<file path="src/rtl/spi_mem_loader.sv">
`default_nettype none
// ============================================================================
// Module   : spi_mem_loader
// Purpose  : Serial memory loader slave. Receives {rw, addr, data} frames
//            LSB first on mosi_i under one of NUM_CH active-low chip selects,
//            issues a one-cycle write strobe to the selected memory, or reads
//            a word back out on miso_o. Incomplete frames, surplus bits and
//            chip-select conflicts raise a sticky frame_err_o.
// Revision : 1.0 - initial release
// ----------------------------------------------------------------------------
// Ports:
//   clk          system clock, serial bits sampled on rising edge
//   rst          asynchronous active-high reset
//   cs_n_i       per-channel chip select, active low
//   mosi_i       serial data in, LSB first
//   bit_vld_i    qualifies mosi_i sampling and miso_o advance
//   miso_o       serial read data, LSB first
//   mem_we_o     one-hot, one-cycle write strobe
//   mem_addr_o   target address (shared)
//   mem_wdata_o  write data (shared)
//   mem_rdata_i  combinational read data, channel k at [k*DATA_W +: DATA_W]
//   busy_o       high whenever the FSM is not idle
//   frame_err_o  sticky error; cleared by rst or an all-cs_n-high bit_vld_i
// ----------------------------------------------------------------------------
// Build option:
//   SPI_LOADER_AUTO_INC_EN - when defined, a held chip select after a
//   completed word streams further words at successive addresses.
//   The master leaves one idle cycle after each header and after each read
//   word (RLOAD capture cycle); bits presented in that cycle are ignored.
// ============================================================================
module spi_mem_loader #(
    parameter int DATA_W = 8,
    parameter int ADDR_W = 4,
    parameter int NUM_CH = 2
) (
    input  logic                     clk,
    input  logic                     rst,
    input  logic [NUM_CH-1:0]        cs_n_i,
    input  logic                     mosi_i,
    input  logic                     bit_vld_i,
    output logic                     miso_o,
    output logic [NUM_CH-1:0]        mem_we_o,
    output logic [ADDR_W-1:0]        mem_addr_o,
    output logic [DATA_W-1:0]        mem_wdata_o,
    input  logic [NUM_CH*DATA_W-1:0] mem_rdata_i,
    output logic                     busy_o,
    output logic                     frame_err_o
);

    localparam int FRAME_W = 1 + ADDR_W + DATA_W;
    localparam int CNT_W   = $clog2(FRAME_W + 1);
    localparam int CH_W    = (NUM_CH > 1) ? $clog2(NUM_CH) : 1;

    localparam logic [CNT_W-1:0] HDR_LAST  = CNT_W'(ADDR_W);
    localparam logic [CNT_W-1:0] DATA_LAST = CNT_W'(FRAME_W - 1);
    localparam logic [CNT_W-1:0] RD_LAST   = CNT_W'(DATA_W - 1);
    localparam logic [CNT_W-1:0] CNT_SAT   = CNT_W'(FRAME_W);

    typedef enum logic [2:0] {
        S_IDLE   = 3'd0,
        S_HDR    = 3'd1,
        S_DATA   = 3'd2,
        S_WR     = 3'd3,
        S_RLOAD  = 3'd4,
        S_RSHIFT = 3'd5,
        S_WAIT   = 3'd6
    } state_t;

    state_t              state_q, state_d;
    logic [FRAME_W-1:0]  sreg_q,  sreg_d;
    logic [CNT_W-1:0]    cnt_q,   cnt_d;
    logic [CH_W-1:0]     ch_q,    ch_d;
    logic                miso_q,  miso_d;
    logic [ADDR_W-1:0]   addr_q,  addr_d;
    logic [DATA_W-1:0]   wdata_q, wdata_d;
    logic                err_q,   err_d;
`ifdef SPI_LOADER_AUTO_INC_EN
    // Set once a read word has been streamed; lets cs_n rise cleanly
    // between words instead of counting as an aborted frame.
    logic                stream_q, stream_d;
    logic                burst_go;
    localparam logic [CNT_W-1:0] BURST_START = CNT_W'(ADDR_W + 2);
`endif

    logic [NUM_CH-1:0]   cs_low;
    logic                cs_any;
    logic                cs_multi;
    logic [CH_W-1:0]     cs_idx;
    logic                cs_act;
    logic [FRAME_W-1:0]  shift_in;
    logic [DATA_W-1:0]   rdata_sel;
    logic [CNT_W-1:0]    cnt_inc;

    assign cs_low    = ~cs_n_i;
    assign cs_any    = |cs_low;
    // x & (x-1) clears the lowest set bit; non-zero means two or more lows.
    assign cs_multi  = |(cs_low & (cs_low - NUM_CH'(1)));
    assign cs_act    = ~cs_n_i[ch_q];
    // Frame bits enter at the MSB so a complete frame ends up as {data, addr, rw}.
    assign shift_in  = {mosi_i, sreg_q[FRAME_W-1:1]};
    assign rdata_sel = mem_rdata_i[int'(ch_q)*DATA_W +: DATA_W];
    assign cnt_inc   = (cnt_q == CNT_SAT) ? cnt_q : cnt_q + CNT_W'(1);

    always_comb begin
        cs_idx = '0;
        for (int k = 0; k < NUM_CH; k++) begin
            if (cs_low[k]) begin
                cs_idx = CH_W'(k);
            end
        end
    end

`ifdef SPI_LOADER_AUTO_INC_EN
    assign burst_go = bit_vld_i & cs_act & ((state_q == S_WR) | (state_q == S_WAIT));
`endif

    always_comb begin
        state_d  = state_q;
        sreg_d   = sreg_q;
        cnt_d    = cnt_q;
        ch_d     = ch_q;
        miso_d   = miso_q;
        addr_d   = addr_q;
        wdata_d  = wdata_q;
        err_d    = err_q;
`ifdef SPI_LOADER_AUTO_INC_EN
        stream_d = stream_q;
`endif
        case (state_q)
            S_IDLE: begin
`ifdef SPI_LOADER_AUTO_INC_EN
                stream_d = 1'b0;
`endif
                if (cs_multi) begin
                    err_d = 1'b1;
                end else if (cs_any) begin
                    ch_d    = cs_idx;
                    state_d = S_HDR;
                    cnt_d   = '0;
                    // A bit presented together with the falling cs_n is kept.
                    if (bit_vld_i) begin
                        sreg_d = shift_in;
                        cnt_d  = CNT_W'(1);
                    end
                end else if (bit_vld_i) begin
                    err_d = 1'b0;
                end
            end
            S_HDR: begin
                if (!cs_act) begin
                    state_d = S_IDLE;
                    err_d   = 1'b1;
                end else if (bit_vld_i) begin
                    sreg_d = shift_in;
                    cnt_d  = cnt_inc;
                    if (cnt_q == HDR_LAST) begin
                        addr_d  = shift_in[FRAME_W-1 -: ADDR_W];
                        state_d = shift_in[DATA_W] ? S_RLOAD : S_DATA;
                    end
                end
            end
            S_DATA: begin
                if (!cs_act) begin
                    state_d = S_IDLE;
                    err_d   = 1'b1;
                end else if (bit_vld_i) begin
                    sreg_d = shift_in;
                    cnt_d  = cnt_inc;
                    if (cnt_q == DATA_LAST) begin
                        wdata_d = shift_in[FRAME_W-1 -: DATA_W];
                        state_d = S_WR;
                    end
                end
            end
            S_WR: begin
                // The strobe is already committed; a rising cs_n only
                // decides where we go afterwards.
                if (!cs_act) begin
                    state_d = S_IDLE;
                end else begin
                    state_d = S_WAIT;
`ifdef SPI_LOADER_AUTO_INC_EN
                    addr_d  = addr_q + ADDR_W'(1);
`else
                    if (bit_vld_i) begin
                        err_d = 1'b1;
                    end
`endif
                end
            end
            S_RLOAD: begin
                if (!cs_act) begin
                    state_d = S_IDLE;
                    miso_d  = 1'b0;
`ifdef SPI_LOADER_AUTO_INC_EN
                    err_d   = err_q | ~stream_q;
`else
                    err_d   = 1'b1;
`endif
                end else begin
                    sreg_d  = {{(FRAME_W-DATA_W){1'b0}}, rdata_sel};
                    miso_d  = rdata_sel[0];
                    cnt_d   = '0;
                    state_d = S_RSHIFT;
                end
            end
            S_RSHIFT: begin
                if (!cs_act) begin
                    state_d = S_IDLE;
                    miso_d  = 1'b0;
`ifdef SPI_LOADER_AUTO_INC_EN
                    err_d   = err_q | ~(stream_q && (cnt_q == '0));
`else
                    err_d   = 1'b1;
`endif
                end else if (bit_vld_i) begin
                    if (cnt_q == RD_LAST) begin
                        miso_d   = 1'b0;
`ifdef SPI_LOADER_AUTO_INC_EN
                        addr_d   = addr_q + ADDR_W'(1);
                        stream_d = 1'b1;
                        state_d  = S_RLOAD;
`else
                        state_d  = S_WAIT;
`endif
                    end else begin
                        sreg_d = sreg_q >> 1;
                        miso_d = sreg_q[1];
                        cnt_d  = cnt_inc;
                    end
                end
            end
            S_WAIT: begin
                if (!cs_act) begin
                    state_d = S_IDLE;
                end else if (bit_vld_i) begin
`ifndef SPI_LOADER_AUTO_INC_EN
                    err_d = 1'b1;
`endif
                end
            end
            default: begin
                state_d = S_IDLE;
            end
        endcase
`ifdef SPI_LOADER_AUTO_INC_EN
        // First bit of a follow-on write burst; the counter is preset so the
        // burst ends after DATA_W bits exactly like the data phase of a frame.
        if (burst_go) begin
            sreg_d = shift_in;
            if (DATA_W == 1) begin
                wdata_d = shift_in[FRAME_W-1 -: DATA_W];
                state_d = S_WR;
            end else begin
                cnt_d   = BURST_START;
                state_d = S_DATA;
            end
        end
`endif
    end

    always_ff @(posedge clk or posedge rst) begin
        if (rst) begin
            state_q  <= S_IDLE;
            sreg_q   <= '0;
            cnt_q    <= '0;
            ch_q     <= '0;
            miso_q   <= 1'b0;
            addr_q   <= '0;
            wdata_q  <= '0;
            err_q    <= 1'b0;
`ifdef SPI_LOADER_AUTO_INC_EN
            stream_q <= 1'b0;
`endif
        end else begin
            state_q  <= state_d;
            sreg_q   <= sreg_d;
            cnt_q    <= cnt_d;
            ch_q     <= ch_d;
            miso_q   <= miso_d;
            addr_q   <= addr_d;
            wdata_q  <= wdata_d;
            err_q    <= err_d;
`ifdef SPI_LOADER_AUTO_INC_EN
            stream_q <= stream_d;
`endif
        end
    end

    always_comb begin
        mem_we_o = '0;
        if (state_q == S_WR) begin
            mem_we_o[ch_q] = 1'b1;
        end
    end

    assign miso_o      = miso_q;
    assign mem_addr_o  = addr_q;
    assign mem_wdata_o = wdata_q;
    assign busy_o      = (state_q != S_IDLE);
    assign frame_err_o = err_q;

endmodule
`default_nettype wire

</file>
<file path="config.mk">
export PLATFORM = asap7
export DESIGN_NAME = spi_mem_loader
export DESIGN_NICKNAME = d
export VERILOG_FILES = /design/src/rtl/spi_mem_loader.sv
export SDC_FILE = /design/constraint.sdc
export NUM_CORES = 1
export LEC_CHECK = 0
export ABC_AREA = 1
export BUFFER_PORTS_ARGS = -buffer_cell BUFx3_ASAP7_75t_R
export CAP_MARGIN = 20
export CORE_ASPECT_RATIO = 0.7
export CORE_MARGIN = 1
export CORE_UTILIZATION = 30
export CORNER = BC
export CTS_CLUSTER_DIAMETER = 20
export DETAILED_ROUTE_END_ITERATION = 8
export GPL_ROUTABILITY_DRIVEN = 0
export MAX_ROUTING_LAYER = M5
export PLACE_DENSITY = 0.58
export SLEW_MARGIN = 20
export SYNTH_ARGS = -nofsm -noshare
export SYNTH_HDL_FRONTEND = slang
export SYNTH_SLANG_ARGS = --single-unit
</file>
<file path="constraint.sdc">
# times in ps, capacitances in fF
create_clock -name clk -period 270 [get_ports clk]
set_input_delay 40.5 -clock clk [delete_from_list [all_inputs] [get_ports clk]]
set_output_delay 40.5 -clock clk [all_outputs]
set_load 0.5 [all_outputs]
</file>
Word-level counts from Yosys, hierarchy flattened
Cells that the tools add are included.
- output and inout bits: 17
- word-level logic and storage cells: 120
- flip-flop bits (word level): 35
- input bits: 22
- add/subtract/negate cells: 2
- shift operators: 1
- magnitude comparators: 2
- eq/ne operators: 30
- bitwise operators: 4
- mux-type cells: 54
- reductions and logical operators: 19
- operators by type and width (cell ; number):
    $mux W13 ; 8
    $pmux W13 S4 ; 1
    $mux W3 ; 15
    $mux W4 ; 9
    $ne A3 B3 Y1 const B ; 8
    $pmux W3 S7 ; 1
    $ne A2 B2 Y1 const B ; 9
    $reduce_and A9 Y1 ; 2
    $pmux W4 S4 ; 1
    $shiftx A16 B5 Y8 ; 1
    $mux W1 ; 15
    $eq A3 B3 Y1 const B ; 3
    $eq A4 B3 Y1 const B ; 2
    $eq A4 B4 Y1 const B ; 2
    $reduce_and A4 Y1 ; 2
    $reduce_and A8 Y1 ; 1
    $reduce_or A2 Y1 ; 4
    $eq A3 B2 Y1 const B ; 2
    $ne A2 B1 Y1 const B ; 3
    $reduce_and A6 Y1 ; 1
    $reduce_bool A3 Y1 ; 2
    $add A4 B1 Y4 const B ; 1
    $reduce_bool A4 Y1 ; 1
    $reduce_or A4 Y1 ; 1
    16 further kinds ; 17

Logic depth before layout (Yosys ltp)
Gate-level depths: netlist (run 1).
- word-level depth: 6
- mapped depth: 9
- depth with buffers taken out: 9

Least setup slack after synthesis (run 1)
Ideal clock, no wire load.
- path kind: reg-to-reg
- start: register state_q[1]
- end: register sreg_q[10]
- cell stages (with the launch flop): 9
- clock period less this slack: 198.9 ps
- library setup time: 15.1 ps
- required time: 254.9 ps
- buffers on the path: 2
- data arrival time: 183.8 ps
- path slack: 71.1 ps
- cells stage by stage: DFFASRHQNx1 -> BUFx6f -> NAND3x2 -> NOR2x1 -> NOR2x1 -> NAND2x1 -> OR2x6 -> BUFx12f -> OAI21x1
- longest elaborated chain between the ends: 4
- elaborated cells on any way between the ends: 16
- those cells by class: 11 x eq/ne; 1 x mux; 4 x reduce/logical
- RTL lines (what ; line ; source):
    from (decl) ; 69 ; state_t state_q, state_d;
    from (signal assigned) ; 276 ; state_q <= state_d;
    $eq A3 B2 Y1 / $eq A3 B1 Y1 (equally long branches) ; 129 ; case (state_q)
    $reduce_or A2 Y1 (no line) ; n/a ;
    $ne A2 B2 Y1 (no line) / $reduce_bool A4 Y1 (equally long branches) ; n/a ;
    $reduce_and A8 Y1 (no line) ; n/a ;
    to (signal assigned) ; 277 ; sreg_q <= sreg_d;
    to (decl) ; 70 ; logic [FRAME_W-1:0] sreg_q, sreg_d;
Several ways; a longest one is shown, not always the timed one.
A chain may end at the register's enable or synchronous reset.

Final worst setup path (run 1)
- start: register state_q[0]
- end: output port mem_we_o[1]
- longest elaborated chain between the ends: 2
- RTL lines (what ; line ; source):
    $eq A3 B2 Y1 ; 292 ; if (state_q == S_WR) begin
    $mux W2 ; 292 ;
    to (decl) ; 42 ; output logic [NUM_CH-1:0] mem_we_o,
Every way passes these cells.

==> results.sh, run 1 <==
export IMPL_cts_max_path_buffers=2
export IMPL_yosysSeqAreaShare_pct=32.9
export IMPL_coreArea_um2=129
export IMPL_worstPathMaxFanout=6
export IMPL_yosysUniqueCellTypes=29
export IMPL_crit_path_end_kind="output port"
export IMPL_synth_area_top_cells="DFFASRHQNx1, OAI21x1, NOR2x1"
export IMPL_fillers=633
export IMPL_clock_skew_ps=2.38
export IMPL_yosys_area_top_type="DFFASRHQNx1"
export IMPL_grt_max_degree=21
export IMPL_min_period_ps=242
export IMPL_cts_tree="built"
export IMPL_final_util_pct=36.0
export IMPL_postCtsHoldBufs=0
export IMPL_fin_crit_sh_pct=89.6
export IMPL_root_buffer="BUFx4"
export IMPL_whs_ps=12.9
export IMPL_start_util_pct=30.5
export IMPL_drc_errors=0
export IMPL_power_density_mw_per_mm2=30600
export IMPL_die_x_um=15.7
export IMPL_path_cells="BUFx3 -> NOR2x1 -> NAND2x1 -> NOR2x1 -> BUFx3"
export IMPL_postCtsSetupRepairBufs=0
export IMPL_final_nets=399
export IMPL_cp_num_buf_inv=2
export IMPL_p_leak_uw=0.0244
export IMPL_hold_class="input port to flip-flop"
export IMPL_setup_viol=0
export IMPL_stdcell_count=448
export IMPL_die_y_um=11.6
export IMPL_grt_overflow_total=0
export IMPL_drt_wl_total_um=760
export IMPL_clk_pin_slew_ps=17
export IMPL_ff2ff_path_depth=9
export IMPL_regArea_um2=12.9
export IMPL_slew_headroom_pct=67.8
export IMPL_placed_cells=440
export IMPL_crit_type="flip-flop to output port"
export IMPL_hold_depth=2
export IMPL_slew_viol_final=0
export IMPL_syn_to_final_growth_pct=17.9
export IMPL_die_area_um2=181
export IMPL_dr_first_iter_drc_count=62
export IMPL_routed_via_density=5.94
export IMPL_rsz0062_at_grt="false"
export IMPL_synth_warnings=1
export IMPL_crit_start="state_q[0]"
export IMPL_vdd_drop_max_mv=4.58
export IMPL_grt_pass1_vias=2468
export IMPL_synth_seq_cells=34
export IMPL_clkLatencyLatePin_ps=42
export IMPL_worstHoldStart="mosi_i"
export IMPL_rows=35
export IMPL_multi_input_area_um2=22.1
export IMPL_synth_top_area_share_pct=32.9
export IMPL_fmax_mhz=4130
export IMPL_boundaryPins=39
export IMPL_ant_nets=0
export IMPL_setup_ws_ps=28.2
export IMPL_cpPeakStageDelay_ps=68
export IMPL_cts_buffers=5
export IMPL_postCtsResizedCells=0
export IMPL_diodes=0
export IMPL_port_buffers=38
export IMPL_cts_max_level=2
export IMPL_required_ps=230
export IMPL_crit_family="flip-flops"
export IMPL_critPathArrivalTime_ps=201
export IMPL_netlist_area_um2=39.2
export IMPL_routedWlPerCell_um=1.70
export IMPL_slowest_stage="DFFASRHQNx1"
export IMPL_status="finished, final reports clean"
export IMPL_dpl_hpwl_um=609
export IMPL_vias=2662
export IMPL_timing_setup_tns_ps=0
export IMPL_synth_avg_cell_area_um2=0.130
export IMPL_grt_pass1_wl_mm=1.24
export IMPL_final_hold_viol_count=0
export IMPL_cp_num_cells=5
export IMPL_max_cap_violations=0
export IMPL_post_place_ws_ps=41.6
export IMPL_drive_gt1_share_pct=22.8
export IMPL_regToRegStartpoint="state_q[0]"
export IMPL_cts_sinks=34
export IMPL_syn_inst=302
export IMPL_first_pass_iters=3
export IMPL_tightest_slew_ps=103
export IMPL_track_usage_pct=6.94
export IMPL_startpoint_type="flip-flop"
-- cells by family after synthesis --
| group | count (synthesis) | synth area share [%] |
|---|---|---|
| AND/OR/NAND/NOR | 118 | 31.7 |
| XOR/XNOR | 1 | 0.409 |
| AO/OA/AOI/OAI | 83 | 24.3 |
| other | 1 | 0.111 |
| flip-flops | 34 | 32.9 |
| buffers and inverters | 65 | 10.6 |
-- worst register-to-register path, delay by kind of cell, from the launching register on --
family / cells / stage delay [ps]
buffers and inverters: 3 / 71
DFF: 1 / 68
and+or+nand+nor: 2 / 43
AOI/OAI and AO/OA: 4 / 37
-- cell type report --
class                           instances  share of cell area, %
Tap cell                               70                   4.41
Timing Repair Buffer                   49                   9.26
Multi-Input combinational cell        202                   47.9
Tie cell                               34                   3.21
Sequential cell                        34                   27.9
Clock buffer                            7                   1.98
Inverter                               51                   5.23
Clock inverter                          1                  0.189
-- where the power goes --
group,switching [uW],internal [uW],total (uW)
clock network,70.5,88.0,159
logic,541,341,883
registers,71.3,302,374
-- cell usage in the layout (no fill, tap or decap), drive strengths merged --
cell	count
AND3	2
AOI21	12
OR2	1
NAND2	43
AO21	22
OAI21	38
AOI22	2
XOR2	1
INV	52
AND4	2
BUF	56
NOR2	41
AOI211	7
AO22	1
DFFASRHQN	34
TIEHI	34
OAI22	1
AND2	10
NOR3	7
NAND3	12
-- registers in the layout, indices dropped and copies added (netlist names) --
name,flops
miso_o,1
ch_q,1
sreg_q,12
state_q,3
mem_wdata_o,8
mem_addr_o,4
cnt_q,4
frame_err_o,1
-- metrics by stage --
step | power, uW | area (um^2)
global route | 1480 | 46.3
detailed placement | 1270 | 45.3
floorplan | 1150 | 40.7
global placement | 1260 | 45.3
CTS | 1430 | 46.3
finish | 1420 | 46.3
-- final timing paths --
| kind | slack, ps | end |
|---|---|---|
| max | 28 | mem_we_o[1] |
| min | 13 | mem_wdata_o[7] |
| max reg2reg | 39 | sreg_q[12] |
| min reg2reg | 41 | miso_o |
| max in group asynchronous | 185 | mem_wdata_o[1] |
| min in group asynchronous | 19 | mem_addr_o[2] |
-- Yosys cell counts, drive strengths merged --
master     count
INV           51
NAND2         43
NOR2          41
OAI21         38
DFFASRHQN     34
AO21          22
BUF           14
AOI21         12
NAND3         12
AND2          10
AOI211         7
NOR3           7
AND3           2
AND4           2
AOI22          2
AO22           1
OAI22          1
OR2            1
TIEHI          1
XOR2           1
-- per-layer routing --
layer	wire [um]	GRT usage [%]	vias to the layer above
M1	-	-	1072
M2	400	15.6	1458
M3	300	8.34	109
M4	49	1.65	23
M5	10	0.663	0
M6	0	-	0
M7	0	-	-
No activity file was read; power rests on OpenSTA's default activity.
==> run 2: changes to the inputs <==
--- a/config.mk
+++ b/config.mk
@@ -8,6 +8,8 @@
 export ABC_AREA = 1
 export BUFFER_PORTS_ARGS = -buffer_cell BUFx3_ASAP7_75t_R
 export CAP_MARGIN = 20
+export CELL_PAD_IN_SITES_DETAIL_PLACEMENT = 1
+export CELL_PAD_IN_SITES_GLOBAL_PLACEMENT = 1
 export CORE_ASPECT_RATIO = 0.7
 export CORE_MARGIN = 1
 export CORE_UTILIZATION = 30
@@ -16,7 +18,7 @@
 export DETAILED_ROUTE_END_ITERATION = 8
 export GPL_ROUTABILITY_DRIVEN = 0
 export MAX_ROUTING_LAYER = M5
-export PLACE_DENSITY = 0.58
+export PLACE_DENSITY = 0.67
 export SLEW_MARGIN = 20
 export SYNTH_ARGS = -nofsm -noshare
 export SYNTH_HDL_FRONTEND = slang
==> results.sh, run 2 (synthesis gave the netlist of run 1 again) <==
export IMPL_setup_viol=0
export IMPL_vdd_drop_max_mv=5.04
export IMPL_top_register="sreg_q"
export IMPL_final_nets=399
export IMPL_crit_path_end_kind="output port"
export IMPL_final_hold_viol_count=0
export IMPL_stdcell_count=447
export IMPL_crit_type="flip-flop to output port"
export IMPL_final_common_cell="BUFx3"
export IMPL_placed_cells=440
export IMPL_p_leak_uw=0.0244
export IMPL_drc_errors=0
export IMPL_grt_pass1_wl_mm=1.31
export IMPL_rsz0062_at_grt="false"
export IMPL_slew_viol_final=0
export IMPL_postCtsHoldBufs=0
export IMPL_track_usage_pct=7.26
export IMPL_max_cap_violations=0
export IMPL_cts_max_level=2
export IMPL_rows=35
export IMPL_startpoint_type="flip-flop"
export IMPL_fmax_mhz=4050
export IMPL_critPathArrivalTime_ps=206
export IMPL_postCtsSetupRepairBufs=0
export IMPL_rrSetupSlack_ps=37
export IMPL_cts_tree="built"
export IMPL_dr_first_iter_drc_count=67
export IMPL_coreArea_um2=129
export IMPL_syn_to_final_growth_pct=17.9
export IMPL_setup_ws_ps=23.4
export IMPL_tightest_slew_ps=92.6
export IMPL_grt_pass1_vias=2540
export IMPL_dpl_hpwl_um=631
export IMPL_routedWlPerCell_um=1.79
export IMPL_worstPathMaxFanout=6
export IMPL_hold_depth=2
export IMPL_min_period_ps=247
export IMPL_timing_setup_tns_ps=0
export IMPL_die_y_um=11.6
export IMPL_hold_class="input port to flip-flop"
export IMPL_required_ps=230
export IMPL_ant_nets=0
export IMPL_ff2ff_path_depth=8
export IMPL_start_util_pct=30.5
export IMPL_routed_via_density=6.00
export IMPL_diodes=0
export IMPL_fin_crit_sh_pct=91.3
export IMPL_root_buffer="BUFx4"
export IMPL_drive_gt1_share_pct=22.5
export IMPL_grt_overflow_total=0
export IMPL_status="finished, final reports clean"
export IMPL_drt_wl_total_um=800
export IMPL_cts_buffers=5
export IMPL_die_x_um=15.7
export IMPL_cts_sinks=34
export IMPL_final_cell_mix="BUFx3, INVx1, NOR2x1"
export IMPL_fillers=764
export IMPL_first_pass_iters=2
export IMPL_boundaryPins=39
export IMPL_power_density_mw_per_mm2=30800
export IMPL_vias=2684
export IMPL_postCtsResizedCells=0
export IMPL_grt_max_degree=35
export IMPL_die_area_um2=181
export IMPL_cts_max_path_buffers=2
export IMPL_slew_headroom_pct=71.1
export IMPL_p_total_uw=1420
export IMPL_port_buffers=38
export IMPL_largest_register_ff_count=12
export IMPL_clk_pin_slew_ps=16
export IMPL_post_place_ws_ps=41.0
export IMPL_clkLatencyLatePin_ps=41
export IMPL_clock_skew_ps=2.34
-- run 2: changes by cell type in the layout (fill, tap and decap cells not counted), sizes merged --
| cell | previous run | this run |
|---|---|---|
| INV | 52 | 51 |
-- run 2: area by class of cell --
type | count | area [um^2] | share of cell area, %
tie cells | 34 | 1.49 | 3.22
clock buffers | 7 | 0.977 | 2.11
flip-flops and latches | 34 | 12.9 | 27.9
repair buffers | 49 | 4.29 | 9.27
multi-input cells | 202 | 22.1 | 47.9
inverters | 51 | 2.42 | 5.23
well taps | 70 | 2.04 | 4.41
-- run 2: metrics by stage --
| step | util (%) | hold WS, ps | area [um^2] |
|---|---|---|---|
| 2_1_floorplan | - | 37.9 | 40.7 |
| 3_3_place_gp | 35.2 | 39.7 | 45.3 |
| 3_5_place_dp | 35.2 | 40.1 | 45.3 |
| 4_1_cts | 36.0 | 12.9 | 46.2 |
| 5_1_grt | 36.0 | 11.8 | 46.2 |
| 6_report | 36.0 | 13.2 | 46.2 |
-- run 2: path summary, 6_finish.rpt --
path	startpoint	to
max	state_q[0]	mem_we_o[0]
min	mosi_i	mem_addr_o[3]
max reg2reg	state_q[1]	sreg_q[6]
min reg2reg	miso_o	miso_o
max in group asynchronous	rst	sreg_q[7]
min in group asynchronous	rst	mem_addr_o[3]
-- run 2: layer usage --
layer / routed length (um) / vias up / track usage [%] / part of all wire, %
M6: 0 / 0 / - / 0
M1: - / 1071 / - / -
M2: 417 / 1507 / 15.9 / 52
M3: 322 / 94 / 9.07 / 40
M5: 8 / 0 / 0.594 / 1.0
M7: 0 / - / - / 0
M4: 51 / 12 / 1.78 / 6.4
-- run 2: power by group --
group	total [uW]	switching [uW]	internal [uW]
sequential	384	81.2	303
combinational	881	538	343
clock	159	64.6	94.0
-- run 2: worst max-delay path: stages, from the launching register on --
cell and delay [ps]:
DFFASRHQNx1 72, BUFx3 29, NOR2x1 12, NAND2x1 25
NOR2x1 12, BUFx3 14
==> run 3: changes to the inputs <==
--- a/config.mk
+++ b/config.mk
@@ -5,7 +5,6 @@
 export SDC_FILE = /design/constraint.sdc
 export NUM_CORES = 1
 export LEC_CHECK = 0
-export ABC_AREA = 1
 export BUFFER_PORTS_ARGS = -buffer_cell BUFx3_ASAP7_75t_R
 export CAP_MARGIN = 20
 export CELL_PAD_IN_SITES_DETAIL_PLACEMENT = 1
@@ -18,7 +17,7 @@
 export DETAILED_ROUTE_END_ITERATION = 8
 export GPL_ROUTABILITY_DRIVEN = 0
 export MAX_ROUTING_LAYER = M5
-export PLACE_DENSITY = 0.67
+export PLACE_DENSITY = 0.68
 export SLEW_MARGIN = 20
 export SYNTH_ARGS = -nofsm -noshare
 export SYNTH_HDL_FRONTEND = slang
==> results.sh, run 3 <==
export IMPL_status="finished, final reports clean"
export IMPL_max_cap_violations=0
export IMPL_syn_inst=253
export IMPL_ant_nets=0
export IMPL_required_ps=299
export IMPL_crit_type="flip-flop to flip-flop"
export IMPL_syn_to_final_growth_pct=20.4
export IMPL_stdcell_count=388
export IMPL_p_leak_uw=0.0218
export IMPL_ff2ff_path_depth=4
export IMPL_fillers=662
export IMPL_synth_avg_cell_area_um2=0.132
export IMPL_start_util_pct=30.8
export IMPL_startpoint_type="flip-flop"
export IMPL_grt_overflow_total=0
export IMPL_yosysMostFrequentCell="INVx1"
export IMPL_vias=2523
export IMPL_vdd_drop_max_mv=5.05
export IMPL_clk_pin_slew_ps=17
export IMPL_coreArea_um2=108
export IMPL_cts_buffers=5
export IMPL_rows=32
export IMPL_cts_sinks=34
export IMPL_clkLatencyLatePin_ps=42
export IMPL_postCtsResizedCells=0
export IMPL_critPathArrivalTime_ps=261
export IMPL_final_nets=345
export IMPL_die_area_um2=158
export IMPL_worstPathMaxFanout=15
export IMPL_dpl_hpwl_um=569
export IMPL_grt_pass1_vias=2369
export IMPL_synth_seq_cells=34
export IMPL_cts_tree="built"
export IMPL_first_pass_iters=4
export IMPL_yosys_most_used_dff="DFFASRHQNx1"
export IMPL_yosys_area_top_type="DFFASRHQNx1"
export IMPL_final_common_cell="BUFx3"
export IMPL_yosysUniqueCellTypes=33
export IMPL_boundaryPins=39
export IMPL_tightest_slew_ps=95.4
export IMPL_async_reset_ff_share_pct=100
export IMPL_setup_viol=0
export IMPL_synth_common_cells="INVx1, DFFASRHQNx1, AO21x1"
export IMPL_drc_errors=0
export IMPL_min_period_ps=231
export IMPL_cts_max_level=2
export IMPL_slew_viol_final=0
export IMPL_timing_setup_tns_ps=0
export IMPL_clock_skew_ps=2.84
export IMPL_power_density_mw_per_mm2=28800
export IMPL_fmax_mhz=4320
export IMPL_routedWlPerCell_um=1.86
export IMPL_hold_depth=2
export IMPL_drt_wl_total_um=721
export IMPL_synth_top_area_share_pct=38.7
export IMPL_placed_cells=380
export IMPL_diodes=0
export IMPL_slew_headroom_pct=70.2
export IMPL_track_usage_pct=7.76
export IMPL_final_cell_mix="BUFx3, INVx1, DFFASRHQNx1, TIEHIx1, AO21x1"
export IMPL_die_x_um=14.6
export IMPL_grt_max_degree=21
export IMPL_drive_gt1_share_pct=35.8
export IMPL_yosysSeqAreaShare_pct=38.7
export IMPL_final_hold_viol_count=0
export IMPL_top_register="sreg_q"
export IMPL_routed_via_density=6.50
export IMPL_crit_path_end_kind="flip-flop"
export IMPL_grt_pass1_wl_mm=1.18
export IMPL_postCtsSetupRepairBufs=0
export IMPL_postCtsHoldBufs=0
export IMPL_whs_ps=2.82
export IMPL_netlist_area_um2=33.3
export IMPL_synth_warnings=1
export IMPL_fin_crit_sh_pct=85.7
export IMPL_root_buffer="BUFx4"
export IMPL_cts_max_path_buffers=2
export IMPL_rsz0062_at_grt="false"
export IMPL_dr_first_iter_drc_count=44
export IMPL_hold_class="input port to flip-flop"
export IMPL_die_y_um=10.8
export IMPL_synth_area_top_cells="DFFASRHQNx1, OA21x2, AO21x1"
export IMPL_port_buffers=38
export IMPL_p_total_uw=1150
export IMPL_largest_register_ff_count=12
==> run 3: final timing paths <==
kind,end,slack [ps],startpoint
max in group asynchronous,cnt_q[0],190,rst
min in group asynchronous,mem_wdata_o[4],16,rst
hold / removal,ch_q,3,cs_n_i[1]
setup / recovery,mem_wdata_o[4],39,state_q[0]
hold reg to reg,mem_addr_o[1],43,sreg_q[11]
setup reg to reg,mem_wdata_o[4],39,state_q[0]
==> run 3: stage by stage <==
step	worst slack, ps	instance area (um^2)	utilization, %
5_1_grt	29.5	40.1	37.1
4_1_cts	38.2	40.1	37.1
6_report	38.6	40.1	37.1
2_1_floorplan	77.3	34.8	-
3_5_place_dp	42.9	39.1	36.2
3_3_place_gp	46.4	39.1	36.2
==> run 3: cells by family after synthesis <==
family | after synthesis | synth area share, %
buffers and inverters | 53 | 9.27
AOI/OAI and AO/OA | 88 | 28.8
other | 1 | 0.131
DFF | 34 | 38.7
and+or+nand+nor | 73 | 21.2
xor gates and xnor gates | 4 | 1.97
==> run 3: cell type report <==
class	instances	area [um^2]	share of cell area [%]
Multi-Input combinational cell	165	17.3	43.2
Sequential cell	34	12.9	32.1
Timing Repair Buffer	44	3.85	9.59
Tap cell	64	1.87	4.65
Inverter	39	1.72	4.29
Tie cell	34	1.49	3.71
Clock buffer	7	0.919	2.29
Clock inverter	1	0.0875	0.218
==> run 3: power by group <==
part           internal [uW]  leakage, uW  total (uW)  switching, uW
logic                    326       0.0172         669            343
registers                255      0.00372         329           74.0
clock network           88.0     0.000826         157           69.1
total                    668       0.0218        1150            486
==> run 3: per-layer routing <==
metal / vias up / share of wire, % / GRT usage [%] / wire length (um)
M2: 1408 / 50 / 16.6 / 364
M5: 0 / 2.8 / 1.57 / 20
M3: 116 / 39 / 9.31 / 284
M6: 0 / 0 / - / 0
M1: 974 / - / - / -
M4: 25 / 7.1 / 1.84 / 51
M7: - / 0 / - / 0
==> run 3: critical path, stage by stage (launching register included) <==
cell and delay, ps:
DFFASRHQNx1 75, AND2x2 31, AND2x2 20, AND4x1 60, OA21x2 28
